$ cat config.mk
export PLATFORM = ihp-sg13g2
export DESIGN_NAME = pc_fetch
export DESIGN_NICKNAME = d
export VERILOG_FILES = /design/src/rtl/pc_fetch.sv
export SDC_FILE = /design/constraint.sdc
export NUM_CORES = 1
export LEC_CHECK = 0
export ABC_AREA = 1
export BUFFER_PORTS_ARGS = -buffer_cell sg13g2_buf_2
export CORE_ASPECT_RATIO = 0.7
export CORE_UTILIZATION = 30
export DETAILED_ROUTE_END_ITERATION = 10
export MAX_ROUTING_LAYER = Metal4
export SYNTH_ARGS = -nofsm -noshare
export SYNTH_HDL_FRONTEND = slang
export SYNTH_SLANG_ARGS = --single-unit
export TNS_END_PERCENT = 100
$ cat constraint.sdc
create_clock -name clk -period 4.8 [get_ports clk]
set_input_delay 0.72 -clock clk [delete_from_list [all_inputs] [get_ports clk]]
set_output_delay 0.72 -clock clk [all_outputs]
set_load 0.01 [all_outputs]
$ cat src/rtl/pc_fetch.sv
// pc_fetch: PC register and single-outstanding instruction fetch sequencer.
// Optional PC_FETCH_MISALIGN_CHECK_EN faults misaligned PCs without a request.
`ifndef CPU_WIDTH
`define CPU_WIDTH 32
`endif

module pc_fetch #(
  parameter int unsigned     XLEN     = `CPU_WIDTH,
  parameter logic [XLEN-1:0] RESET_PC = 32'h8000_0000
) (
  input  logic            clk,
  input  logic            rst,
  input  logic [XLEN-1:0] next_pc,
  output logic [XLEN-1:0] curr_pc,
  output logic            pc_ena,
  output logic            imem_req_valid,
  input  logic            imem_req_ready,
  output logic [XLEN-1:0] imem_req_addr,
  input  logic            imem_resp_valid,
  input  logic [XLEN-1:0] imem_resp_data,
  input  logic            imem_resp_err,
  output logic            inst_valid,
  input  logic            inst_ready,
  output logic [XLEN-1:0] inst,
  output logic            inst_err
);

  typedef enum logic [1:0] {
    IDLE = 2'd0,
    REQ  = 2'd1,
    WAIT = 2'd2,
    HOLD = 2'd3
  } state_t;

  state_t state;
  state_t state_nxt;
  logic   misalign;

`ifdef PC_FETCH_MISALIGN_CHECK_EN
  assign misalign = |curr_pc[1:0];
`else
  assign misalign = 1'b0;
`endif

  assign imem_req_addr = curr_pc;

  always_comb begin
    state_nxt      = state;
    imem_req_valid = 1'b0;
    inst_valid     = 1'b0;
    pc_ena         = 1'b0;
    unique case (state)
      IDLE: state_nxt = REQ;
      REQ: begin
        if (misalign) begin
          state_nxt = HOLD;
        end else begin
          imem_req_valid = 1'b1;
          if (imem_req_ready) state_nxt = WAIT;
        end
      end
      WAIT: begin
        if (imem_resp_valid) state_nxt = HOLD;
      end
      HOLD: begin
        inst_valid = 1'b1;
        pc_ena     = inst_ready;
        if (inst_ready) state_nxt = REQ;
      end
    endcase
  end

  always_ff @(posedge clk or posedge rst) begin
    if (rst) begin
      state    <= IDLE;
      curr_pc  <= RESET_PC;
      inst     <= '0;
      inst_err <= 1'b0;
    end else begin
      state <= state_nxt;
      if (pc_ena) curr_pc <= next_pc;
      if (state == WAIT && imem_resp_valid) begin
        inst     <= imem_resp_data;
        inst_err <= imem_resp_err;
      end
      // a misaligned PC becomes a faulting null word without touching memory
      if (state == REQ && misalign) begin
        inst     <= '0;
        inst_err <= 1'b1;
      end
    end
  end

endmodule

# After elaboration in Yosys (flattened, before gate mapping)
# Index checks and enable logic that the tools add are counted.
# W data, S select, Z words.
# totals
ram_bits	0
register_bits	67
latchBits	0
n_memories	0
elab_cells	20
out_inout_bits	100
inputBits	70
rom_bits	0
# op_classes
eq_ne	6
n_mul	0
n_reduce_logical	3
mux	7
n_lt_le_gt_ge	0
shifts	0
bitwise_logic	0
div_mod_pow	0
add_sub_neg	0
# op_table
operator	count
$pmux W2 S4	1
$mux W2	3
$ne A2 B2 Y1 const B	3
$eq A2 B2 Y1 const B	2
$mux W1	3
$reduce_and A3 Y1	1
$eq A2 B1 Y1 const B	1
$logic_not A2 Y1	1
$logic_and A1 B1 Y1	1

# Longest topological paths before layout
# Gate-level depths: netlist of run 1.
# depth
ltp_word	3
depth_mapped	7
depth_no_buf	5

# Worst setup path before layout of run 1
# No wires, ideal clock.
# synth_path
kind	input to output
from	input inst_ready
to	output pc_ena
path_buffers	2
path_slack_ns	3.086
arrival_ns	0.994
required_ns	4.080
stages	4
cell_sequence	nand2_2 buf_8 buf_8 inv_1
# synth_between
elab_chain_cells	1
# synth_lines
item	line	source
from (decl)	23	input logic inst_ready,
$mux W1	52	unique case (state)
to (decl)	15	output logic pc_ena,
# No other way between the ends.

# Final worst setup path of run 1
# layout_path
from	input imem_resp_valid
to	register inst_err
# layout_between
elab_chain_cells	1
# layout_lines
item	line	source
from (decl)	19	input logic imem_resp_valid,
$logic_and A1 B1 Y1	82	if (state == WAIT && imem_resp_valid) begin
to (signal assigned)	84	inst_err <= imem_resp_err;
to (decl)	25	output logic inst_err
# No other way between the ends.
# A chain may end at the register's enable or synchronous reset.

==> key figures, run 1 <==
Timing
  – Headroom to the max-slew limit: 90.45%
  – Final Cycle Share: 39.46%
  – Max Clock Skew: 7.823 ps
  – Post-layout min period: 1894 ps
  – Unrepaired setup endpoints after global routing: false
  – Number of pins exceeding their max-slew limit in the final report: 0
  – Number of hold-slack violations in the final timing report: 0
  – Max-fanout violation count: 1
  – Setup-violating endpoint count in the final report: 0
  – Highest achievable clock rate: 528.0 MHz
  – Setup TNS: 0 ps
  – Worst slew pin tran: 239.5 ps

Floorplanning
  – Die Y-Extent: 147.2 um
  – Tap cell count: 0
  – Ports: 170
  – Count of standard-cell rows: 29
  – Core region area: 0.01752 mm2
  – Starting density of the core: 30.82%
  – Total die area: 0.02876 mm2
  – Die boundary width: 195.4 um

Clock tree
  – Number of buffers inserted to repair setup after CTS: 0
  – Post-CTS Hold Fix Bufs: 0
  – Clock latency on the worst-skew pair: 290 ps
  – Max Root-Sink Buffers: 2
  – Number of clock buffers inserted by TritonCTS: 17
  – CTS sink count: 67
  – CTS tree: built
  – H-Tree Level Count: 4
  – Post_cts resized: 0
  – CTS root buffer: buf_8
  – Clk pin slew, worst setup/hold paths: 30 ps

Critical path
  – Kind of critical path: input port to flip-flop
  – Cell with the largest stage delay on the worst path: buf_1
  – Endpoint type of the worst setup path: flip-flop
  – Cell with the most instances on the worst path: buf_1
  – Endpoint required time on the critical path: 4950 ps
  – R2R depth: 9
  – CP cell instances: buf_2, nand3b_1, buf_1, buf_1, buf_1, buf_1, buf_1, buf_1, nand2_1, o21ai_1
  – Arr. time, crit path: 2050 ps
  – Highest cell delay on the worst timing path: 200 ps
  – CP Launch Type: input port
  – Max Fanout on Critical Path: 8

Global routing
  – Vias in the first global route: 2721
  – Pin count of the biggest net entering global routing: 17
  – All-Layer GR Usage: 7.592%
  – Wire length of the first global-routing pass: 17860 um
  – Number of antenna violations at the first check in global routing: 0
  – Total grt overflow: 0

Pwr
  – Peak ir drop on the vdd network: 0.002691 V
  – Leak: 686.4 nW
  – Power Density: 339.3 mW/mm2

Routing
  – Routed Wire Length: 11640 um
  – Number of DRC violations after detailed routing: 0
  – Starting DRC count in detailed routing: 67
  – Vias after detailed routing: 2412
  – Vias per cell: 4.786
  – Wire length per cell after detailed routing: 23.10 um
  – Final ANT Viol Nets: 0
  – Router iterations before antenna repair: 4

Logic synthesis
  – Top cells by area, synth: dfrbpq_1 (61%), o21ai_1 (11%), nand2_1 (8.9%)
  – Dominant cell type by area after synthesis: dfrbpq_1
  – Share of the synthesized area in the top cell type: 60.79%
  – Post-Syn Area per Cell: 16.72 um2
  – Count of unique library cells instantiated by Yosys: 17
  – Sequential area share after synthesis: 60.79%
  – Synthesized instance count: 323
  – Yosys warns: 1
  – Cell area after technology mapping: 0.005400 mm2
  – Register bit total from synthesis: 67
  – Post-Syn Nets: 393

Flow run
  – Max-capacitance violation count: 0

Placement
  – Dpl cells: 474
  – Gpl congestion: 0.7130
  – IO buf count: 169
  – Placed wire-length estimate after detailed placement: 9790 um

Hold path
  – Hold Path Cell Cnt: 2
  – Class of the tightest hold or removal check: flip-flop to flip-flop

Run status
  – Result of the run: finished, violations left
  – Violated checks: fanout limit

Final layout
  – Area grow syn2layout: 36.59%
  – Proportion of layout cells with a drive suffix above 1: 37.50%
  – Layout Cells excl Fill: 504
  – Fin nets: 563
  – Diodes inserted: 0
-- cell usage after synthesis --
cell type,count
inv_1,69
nand3_1,1
nor3_1,1
buf_4,3
nor2_1,1
buf_16,4
buf_1,32
o21ai_1,65
buf_8,4
nand3b_1,1
nand2b_1,1
nand2_2,2
inv_2,1
dfrbpq_1,67
buf_2,4
nand2_1,66
nor2b_1,1
-- cells by family after synthesis --
family,count (synthesis),synth area share (%)
buf+inv,117,17.98
simple gates,74,10.32
flops,67,60.79
compound gates,65,10.92
-- path summary, 6_finish.rpt --
path	slack [ps]	to	from
max	2910	inst_err$_DFFE_PP0P_	imem_resp_valid
min reg2reg	280	inst[31]$_DFFE_PP0P_	inst[31]$_DFFE_PP0P_
max reg2reg	3150	inst_err$_DFFE_PP0P_	state[0]$_DFFE_PP0P_
min in group asynchronous	750	inst[15]$_DFFE_PP0P_	rst
max in group asynchronous	3090	curr_pc[20]$_DFFE_PP0P_	rst
min	280	inst[31]$_DFFE_PP0P_	inst[31]$_DFFE_PP0P_
-- state kept, by name, indices dropped and copies added (netlist names) --
name / cells
curr_pc: 32
state: 2
inst_err: 1
inst: 32
-- worst max-delay path: cells and delay by family --
family,cells,cell delay [ps]
and+or+nand+nor,2,150
AOI/OAI and AO/OA,1,50
buffers and inverters,7,1120
-- stage by stage --
step | total power [W] | setup WS, ps | area (um2) | util, % | hold slack (ps)
final | 0.002503 | 2906 | 7376 | 42.09 | 285.0
after global routing | 0.002632 | 2767 | 7376 | 42.09 | 296.0
after floorplan | 0.001534 | 2701 | 5400 | - | 267.2
after CTS | 0.002534 | 2913 | 7376 | 42.09 | 288.7
after global placement | 0.001812 | 2687 | 6555 | 37.41 | 277.8
after detailed placement | 0.001822 | 2614 | 6555 | 37.41 | 280.6
-- power by group --
group | switching [W] | internal, W
Combinational | 0.000317 | 0.000279
Sequential | 0.0000989 | 0.00111
Clock | 0.000197 | 0.000505
Total | 0.000612 | 0.00189
-- cell usage in the layout (no fill, tap or decap), drive strengths merged --
cell type | netlist | routed
nor2 | 1 | 1
nand2b | 1 | 1
inv | 70 | 83
buf | 47 | 215
nand2 | 68 | 68
nand3b | 1 | 1
nor2b | 1 | 1
o21ai | 65 | 65
nand3 | 1 | 1
nor3 | 1 | 1
dfrbpq | 67 | 67
-- area by class of cell --
cell class / instances / area [um2]
repair buffers: 198 / 1744
fillers: 1086 / 10150
clock buffers: 17 / 749.3
inverters: 70 / 382.8
clock inverters: 13 / 70.76
flip-flops and latches: 67 / 3282
multi-input cells: 139 / 1147
-- per-layer routing --
layer	share of wire, %	global-route usage, %	wire length, um	vias to the layer above
Metal1	-	-	-	1346
Metal5	0	-	0	-
Metal3	47	9.516	5443	6
Metal4	0.20	0	23	0
Metal2	53	12.62	6174	1060
Note: power is estimated with default switching activity, not from simulation.
==> inputs of run 2 (changes only) <==
==> constraint.sdc (replaced) <==
create_clock -name clk -period 1.7 [get_ports clk]
set_input_delay 0.255 -clock clk [delete_from_list [all_inputs] [get_ports clk]]
set_output_delay 0.255 -clock clk [all_outputs]
set_load 0.01 [all_outputs]
==> run 2 against run 1 <==
Net effect:
- the run still ends with fanout limit unresolved
- worst hold slack worse by 160 ps
- non-clock buffer count is 6 higher
- sequential power grew to 2.8 times the previous value
- global-route usage is 0.19 points higher
- final cell count is 1.2% higher
- utilization is 0.58 points higher
- clock power grew to 2.8 times the previous value
- first-iteration DRC count is 4.5% higher
- combinational power grew to 2.9 times the previous value
- clock skew is 5.4 ps lower
- critical endpoint is now pc_ena
- largest power group unchanged
==> key figures, run 2 (same netlist as run 1, synthesis figures left out) <==
Timing
  – Smallest setup slack after layout: 496.1 ps
  – Highest achievable clock rate: 830.7 MHz
  – Number of pins exceeding their max-slew limit in the final report: 0
  – Max-fanout violation count: 1
  – Headroom to the max-slew limit: 89.16%
  – Setup TNS: 0 ps
  – Worst slew pin tran: 271.8 ps
  – Final Cycle Share: 70.82%
  – Number of hold-slack violations in the final timing report: 0
  – Max Clock Skew: 2.427 ps
  – Post-layout min period: 1204 ps
  – Setup-violating endpoint count in the final report: 0
  – Unrepaired setup endpoints after global routing: false

Final layout
  – Final core utilization: 42.67%
  – Diodes inserted: 0
  – Most frequent cells in the layout: buf_2 (171), inv_1 (82), dfrbpq_1 (67), nand2_1 (66), o21ai_1 (65)
  – Layout Cells excl Fill: 510
  – Biggest registers after layout: curr_pc (32), inst (32), state (2)
  – Fin nets: 569
  – Leading cell type in the layout, fill and taps excluded: buf_2
  – Area grow syn2layout: 38.47%
  – Proportion of layout cells with a drive suffix above 1: 38.43%

Critical path
  – Endpoint required time on the critical path: 1440 ps
  – Endpoint type of the worst setup path: primary output
  – Cell with the largest stage delay on the worst path: dfrbpq_1
  – Highest cell delay on the worst timing path: 210 ps
  – Kind of critical path: flip-flop to primary output
  – Max Fanout on Critical Path: 8
  – Arr. time, crit path: 950 ps
  – Cell with the most instances on the worst path: nand2_2
  – CP Launch Type: flip-flop
  – CP cell instances: nand2_2, inv_2, nand2_2, buf_1, inv_1, buf_2

Routing
  – Wire length per cell after detailed routing: 23.27 um
  – Routed Wire Length: 11870 um
  – Number of DRC violations after detailed routing: 0
  – Final ANT Viol Nets: 0
  – Metal3 WL post-DR: 5367 um
  – Vias after detailed routing: 2395
  – Metal4 routed wirelength: 7 um
  – Starting DRC count in detailed routing: 70
  – Vias per cell: 4.696
  – Router iterations before antenna repair: 4
  – Highest metal layer with signal wires: Metal4
  – Sum of routed wire segments on Metal2: 6491 um

Clock tree
  – CTS sink count: 67
  – H-Tree Level Count: 4
  – Post_cts resized: 0
  – Number of clock buffers inserted by TritonCTS: 17
  – Number of buffers inserted to repair setup after CTS: 0
  – Clk pin slew, worst setup/hold paths: 30 ps
  – Clock latency on the worst-skew pair: 290 ps
  – Post-CTS Hold Fix Bufs: 0
  – CTS tree: built
  – Max Root-Sink Buffers: 2
  – CTS root buffer: buf_8

Floorplanning
  – Count of standard-cell rows: 29
  – Die Y-Extent: 147.2 um
  – Tap cell count: 0
  – Core region area: 0.01752 mm2
  – Die boundary width: 195.4 um
  – Total die area: 0.02876 mm2
  – Ports: 170
  – Starting density of the core: 30.82%

Placement
  – Dpl cells: 480
  – IO buf count: 169
  – Gpl congestion: 0.7098
  – Setup WS pre-CTS: 538.8 ps
  – Placed wire-length estimate after detailed placement: 9874 um

Flow run
  – Max-capacitance violation count: 0

Pwr
  – Leak: 681.5 nW
  – Total Power Consumption: 0.007092 W
  – Peak ir drop on the vdd network: 0.01149 V
  – Power Density: 948.5 mW/mm2

Global routing
  – Vias in the first global route: 2597
  – Pin count of the biggest net entering global routing: 17
  – Number of antenna violations at the first check in global routing: 0
  – Total grt overflow: 0
  – Wire length of the first global-routing pass: 17940 um
  – All-Layer GR Usage: 7.781%

Run status
  – Result of the run: finished, violations left
  – Violated checks: fanout limit

Hold path
  – Class of the tightest hold or removal check: input port to flip-flop
-- run 2: area by class of cell --
| class | count | area [um2] |
|---|---|---|
| clock buffers | 17 | 749.3 |
| clock inverters | 13 | 70.76 |
| fillers | 1087 | 10040 |
| inverters | 70 | 382.8 |
| multi-input cells | 139 | 1147 |
| flip-flops and latches | 67 | 3282 |
| repair buffers | 204 | 1845 |
-- run 2: worst paths after layout --
check                      depth (start not counted)                  from  slack (ps)                      end
min reg2reg                                        2  inst[18]$_DFFE_PP0P_         290     inst[18]$_DFFE_PP0P_
max                                                6  state[0]$_DFFE_PP0P_         500                   pc_ena
min                                                2           next_pc[31]         130  curr_pc[31]$_DFFE_PP1P_
min in group asynchronous                          2                   rst         380   curr_pc[5]$_DFFE_PP0P_
max in group asynchronous                          4                   rst        1000     inst[13]$_DFFE_PP0P_
max reg2reg                                        4  state[0]$_DFFE_PP0P_         690     inst[30]$_DFFE_PP0P_
-- run 2: power breakdown --
| part | switching [W] | total [W] | internal [W] |
|---|---|---|---|
| sequential | 0.000282 | 0.00340 | 0.00312 |
| combinational | 0.000896 | 0.00170 | 0.000803 |
| clock | 0.000563 | 0.00199 | 0.00143 |
| total | 0.00174 | 0.00709 | 0.00535 |
-- run 2: stage by stage --
stage | area (um2) | hold WS, ps
after floorplan | 5400 | 267.2
after global placement | 6657 | 278.4
after detailed placement | 6657 | 282.3
after CTS | 7477 | 110.2
after global routing | 7477 | 111.5
final | 7477 | 127.4
-- run 2: worst max-delay path: cells and delay by family (launching register included) --
kind / cells / cell delay, ps
AND/OR/NAND/NOR: 2 / 120
buffers and inverters: 4 / 320
flip-flops: 1 / 210
-- run 2: layer usage --
layer | up-vias | GRT usage [%]
Metal2 | 1030 | 13.47
Metal4 | 0 | 0
Metal1 | 1363 | -
Metal5 | - | -
Metal3 | 2 | 9.350
==> inputs of run 3 (changes only) <==
==> constraint.sdc (replaced) <==
create_clock -name clk -period 1 [get_ports clk]
set_input_delay 0.15 -clock clk [delete_from_list [all_inputs] [get_ports clk]]
set_output_delay 0.15 -clock clk [all_outputs]
set_load 0.01 [all_outputs]
==> run 3 against run 2 <==
Net effect:
- the run still ends with fanout limit unresolved
- combinational power increased by 85%
- clock power increased by 70%
- clock skew increased by 5.0 ps
- first-iteration DRC count decreased by 14%
- design area increased by 4.0%
- critical path depth increased by 1
- critical path type unchanged
- largest cell class unchanged
- highest routed layer unchanged
==> key figures, run 3 (same netlist as run 1, synthesis figures left out) <==
Floorplanning
  – Count of standard-cell rows: 29
  – Die boundary width: 195.4 um
  – Die Y-Extent: 147.2 um
  – Core region area: 0.01752 mm2
  – Total die area: 0.02876 mm2
  – Tap cell count: 0
  – Starting density of the core: 30.82%
  – Ports: 170

Timing
  – Setup-violating endpoint count in the final report: 0
  – Setup TNS: 0 ps
  – Headroom to the max-slew limit: 90.49%
  – Number of pins exceeding their max-slew limit in the final report: 0
  – Final Cycle Share: 99.80%
  – Post-layout min period: 998.0 ps
  – Unrepaired setup endpoints after global routing: true
  – Tightest hold margin: 31.03 ps
  – Worst slew pin tran: 238.4 ps
  – Max Clock Skew: 7.415 ps
  – Smallest setup slack after layout: 1.973 ps
  – Max-fanout violation count: 1
  – Number of hold-slack violations in the final timing report: 0
  – Highest achievable clock rate: 1002 MHz

Routing
  – Metal4 routed wirelength: 14 um
  – Final ANT Viol Nets: 0
  – Metal3 WL post-DR: 5428 um
  – Router iterations before antenna repair: 4
  – Starting DRC count in detailed routing: 60
  – Number of DRC violations after detailed routing: 0
  – Vias after detailed routing: 2448
  – Routed Wire Length: 11960 um
  – Sum of routed wire segments on Metal2: 6518 um
  – Vias per cell: 4.690
  – Wire length per cell after detailed routing: 22.91 um

Pwr
  – Int Power: 0.009305 W
  – Peak ir drop on the vdd network: 0.01996 V
  – Logic pwr share: 25.5%
  – Leak: 669.2 nW
  – Sequential fraction of design power: 47.0%
  – Power Density: 1584 mW/mm2
  – Sw Share: 24.40%
  – Switching component of the power: 0.003003 W
  – Total Power Consumption: 0.01231 W
  – Part of the total power dissipated in the clock network: 27.5%

Run status
  – Violated checks: fanout limit
  – Result of the run: finished, violations left

Final layout
  – Proportion of layout cells with a drive suffix above 1: 41.76%
  – Sequential standard cell area: 0.003286 mm2
  – Multi-input combinational cell area: 0.001147 mm2
  – Area grow syn2layout: 43.95%
  – Leading cell type in the layout, fill and taps excluded: buf_2
  – Layout Cells excl Fill: 522
  – Most frequent cells in the layout: buf_2 (177), inv_1 (80), nand2_1 (66), o21ai_1 (65), dfrbpq_1 (65)
  – Number of fill cells: 1080
  – Diodes inserted: 0
  – Fin nets: 581
  – Biggest registers after layout: curr_pc (32), inst (32), state (2)

Clock tree
  – H-Tree Level Count: 4
  – Max Root-Sink Buffers: 2
  – Number of clock buffers inserted by TritonCTS: 17
  – Clk pin slew, worst setup/hold paths: 30 ps
  – CTS sink count: 67
  – CTS root buffer: buf_8
  – Clock latency on the worst-skew pair: 290 ps
  – CTS tree: built

Critical path
  – Endpoint required time on the critical path: 850 ps
  – Register-to-register setup slack: 30 ps
  – Arr. time, crit path: 850 ps
  – Kind of critical path: flip-flop to primary output
  – Max Fanout on Critical Path: 2
  – CP Launch Type: flip-flop
  – Endpoint type of the worst setup path: primary output

Global routing
  – Number of antenna violations at the first check in global routing: 0
  – Total grt overflow: 0
  – Wire length of the first global-routing pass: 18160 um
  – All-Layer GR Usage: 7.786%
  – Vias in the first global route: 2746
  – Pin count of the biggest net entering global routing: 17

Placement
  – Dpl cells: 484
  – IO buf count: 169
  – Setup WS pre-CTS: 98.10 ps
  – Placed wire-length estimate after detailed placement: 9812 um
  – Gpl congestion: 0.6973

Flow run
  – Max-capacitance violation count: 0

Hold path
  – Class of the tightest hold or removal check: input port to flip-flop
## run 3: changes by cell type in the layout (fill, tap and decap cells not counted)
| cell | before | now |
|---|---|---|
| inv_1 | 82 | 80 |
| inv_4 | 0 | 1 |
| dfrbpq_1 | 67 | 65 |
| dlygate4sd3_1 | 0 | 1 |
| buf_4 | 3 | 5 |
| dfrbpq_2 | 0 | 2 |
| buf_1 | 28 | 21 |
| buf_8 | 3 | 13 |
| inv_2 | 1 | 2 |
| buf_2 | 171 | 177 |
## run 3: worst paths after layout
kind,start,to,cells past startpoint
setup / recovery,state[1]$_DFFE_PP0P_,pc_ena,7
hold / removal,imem_resp_data[5],inst[5]$_DFFE_PP0P_,3
setup reg to reg,state[0]$_DFFE_PP0P_,inst[7]$_DFFE_PP0P_,6
hold reg to reg,inst[1]$_DFFE_PP0P_,inst[1]$_DFFE_PP0P_,2
max in group asynchronous,rst,inst[9]$_DFFE_PP0P_,4
min in group asynchronous,rst,inst[4]$_DFFE_PP0P_,3
## run 3: critical path, cell delays in order (launching register included)
cell and delay, ps:
dfrbpq_2 190, nand2_2 50, inv_2 40, nand2_2 50, buf_8 80, buf_8 70, inv_4 20, buf_8 60
## run 3: layout make-up
class | instances | area share [%]
Multi-Input combinational cell | 139 | 14.75
Clock buffer | 17 | 9.641
Timing Repair Buffer | 216 | 27.40
Sequential cell | 67 | 42.27
Inverter | 70 | 5.019
Clock inverter | 13 | 0.9104
## run 3: through the flow
step           instance area (um2)  util [%]
3_5_place_dp                  6780     38.70
4_1_cts                       7722     44.07
6_report                      7773     44.36
5_1_grt                       7773     44.36
3_3_place_gp                  6780     38.70
2_1_floorplan                 5401         -
## run 3: power by group through the flow
| stage | logic, W | registers (W) | clock network [W] |
|---|---|---|---|
| after detailed placement | 0.00304 | 0.00582 | 0 |
| final | 0.00314 | 0.00578 | 0.00339 |
| after global placement | 0.00300 | 0.00579 | 0 |
| after global routing | 0.00348 | 0.00591 | 0.00357 |
| after floorplan | 0.00142 | 0.00594 | 0 |
| after CTS | 0.00315 | 0.00580 | 0.00346 |
## run 3: metal layers
layer | share of wire [%] | up-vias | track usage, %
Metal4 | 0.12 | 0 | 0
Metal1 | - | 1385 | -
Metal2 | 54 | 1060 | 13.30
Metal5 | 0 | - | -
Metal3 | 45 | 3 | 9.492
## run 3: repair_timing
| item | CTS | global route |
|---|---|---|
| gates cloned | 0 | 0 |
| endpoints found under the hold margin | 1 | 0 |
| gates resized for setup | 9 | 14 |
| hold buffers | 1 | 0 |
| pin swaps | 1 | 4 |
| setup buffers | 7 | 2 |
| endpoints found under the setup margin | 1 | 35 |
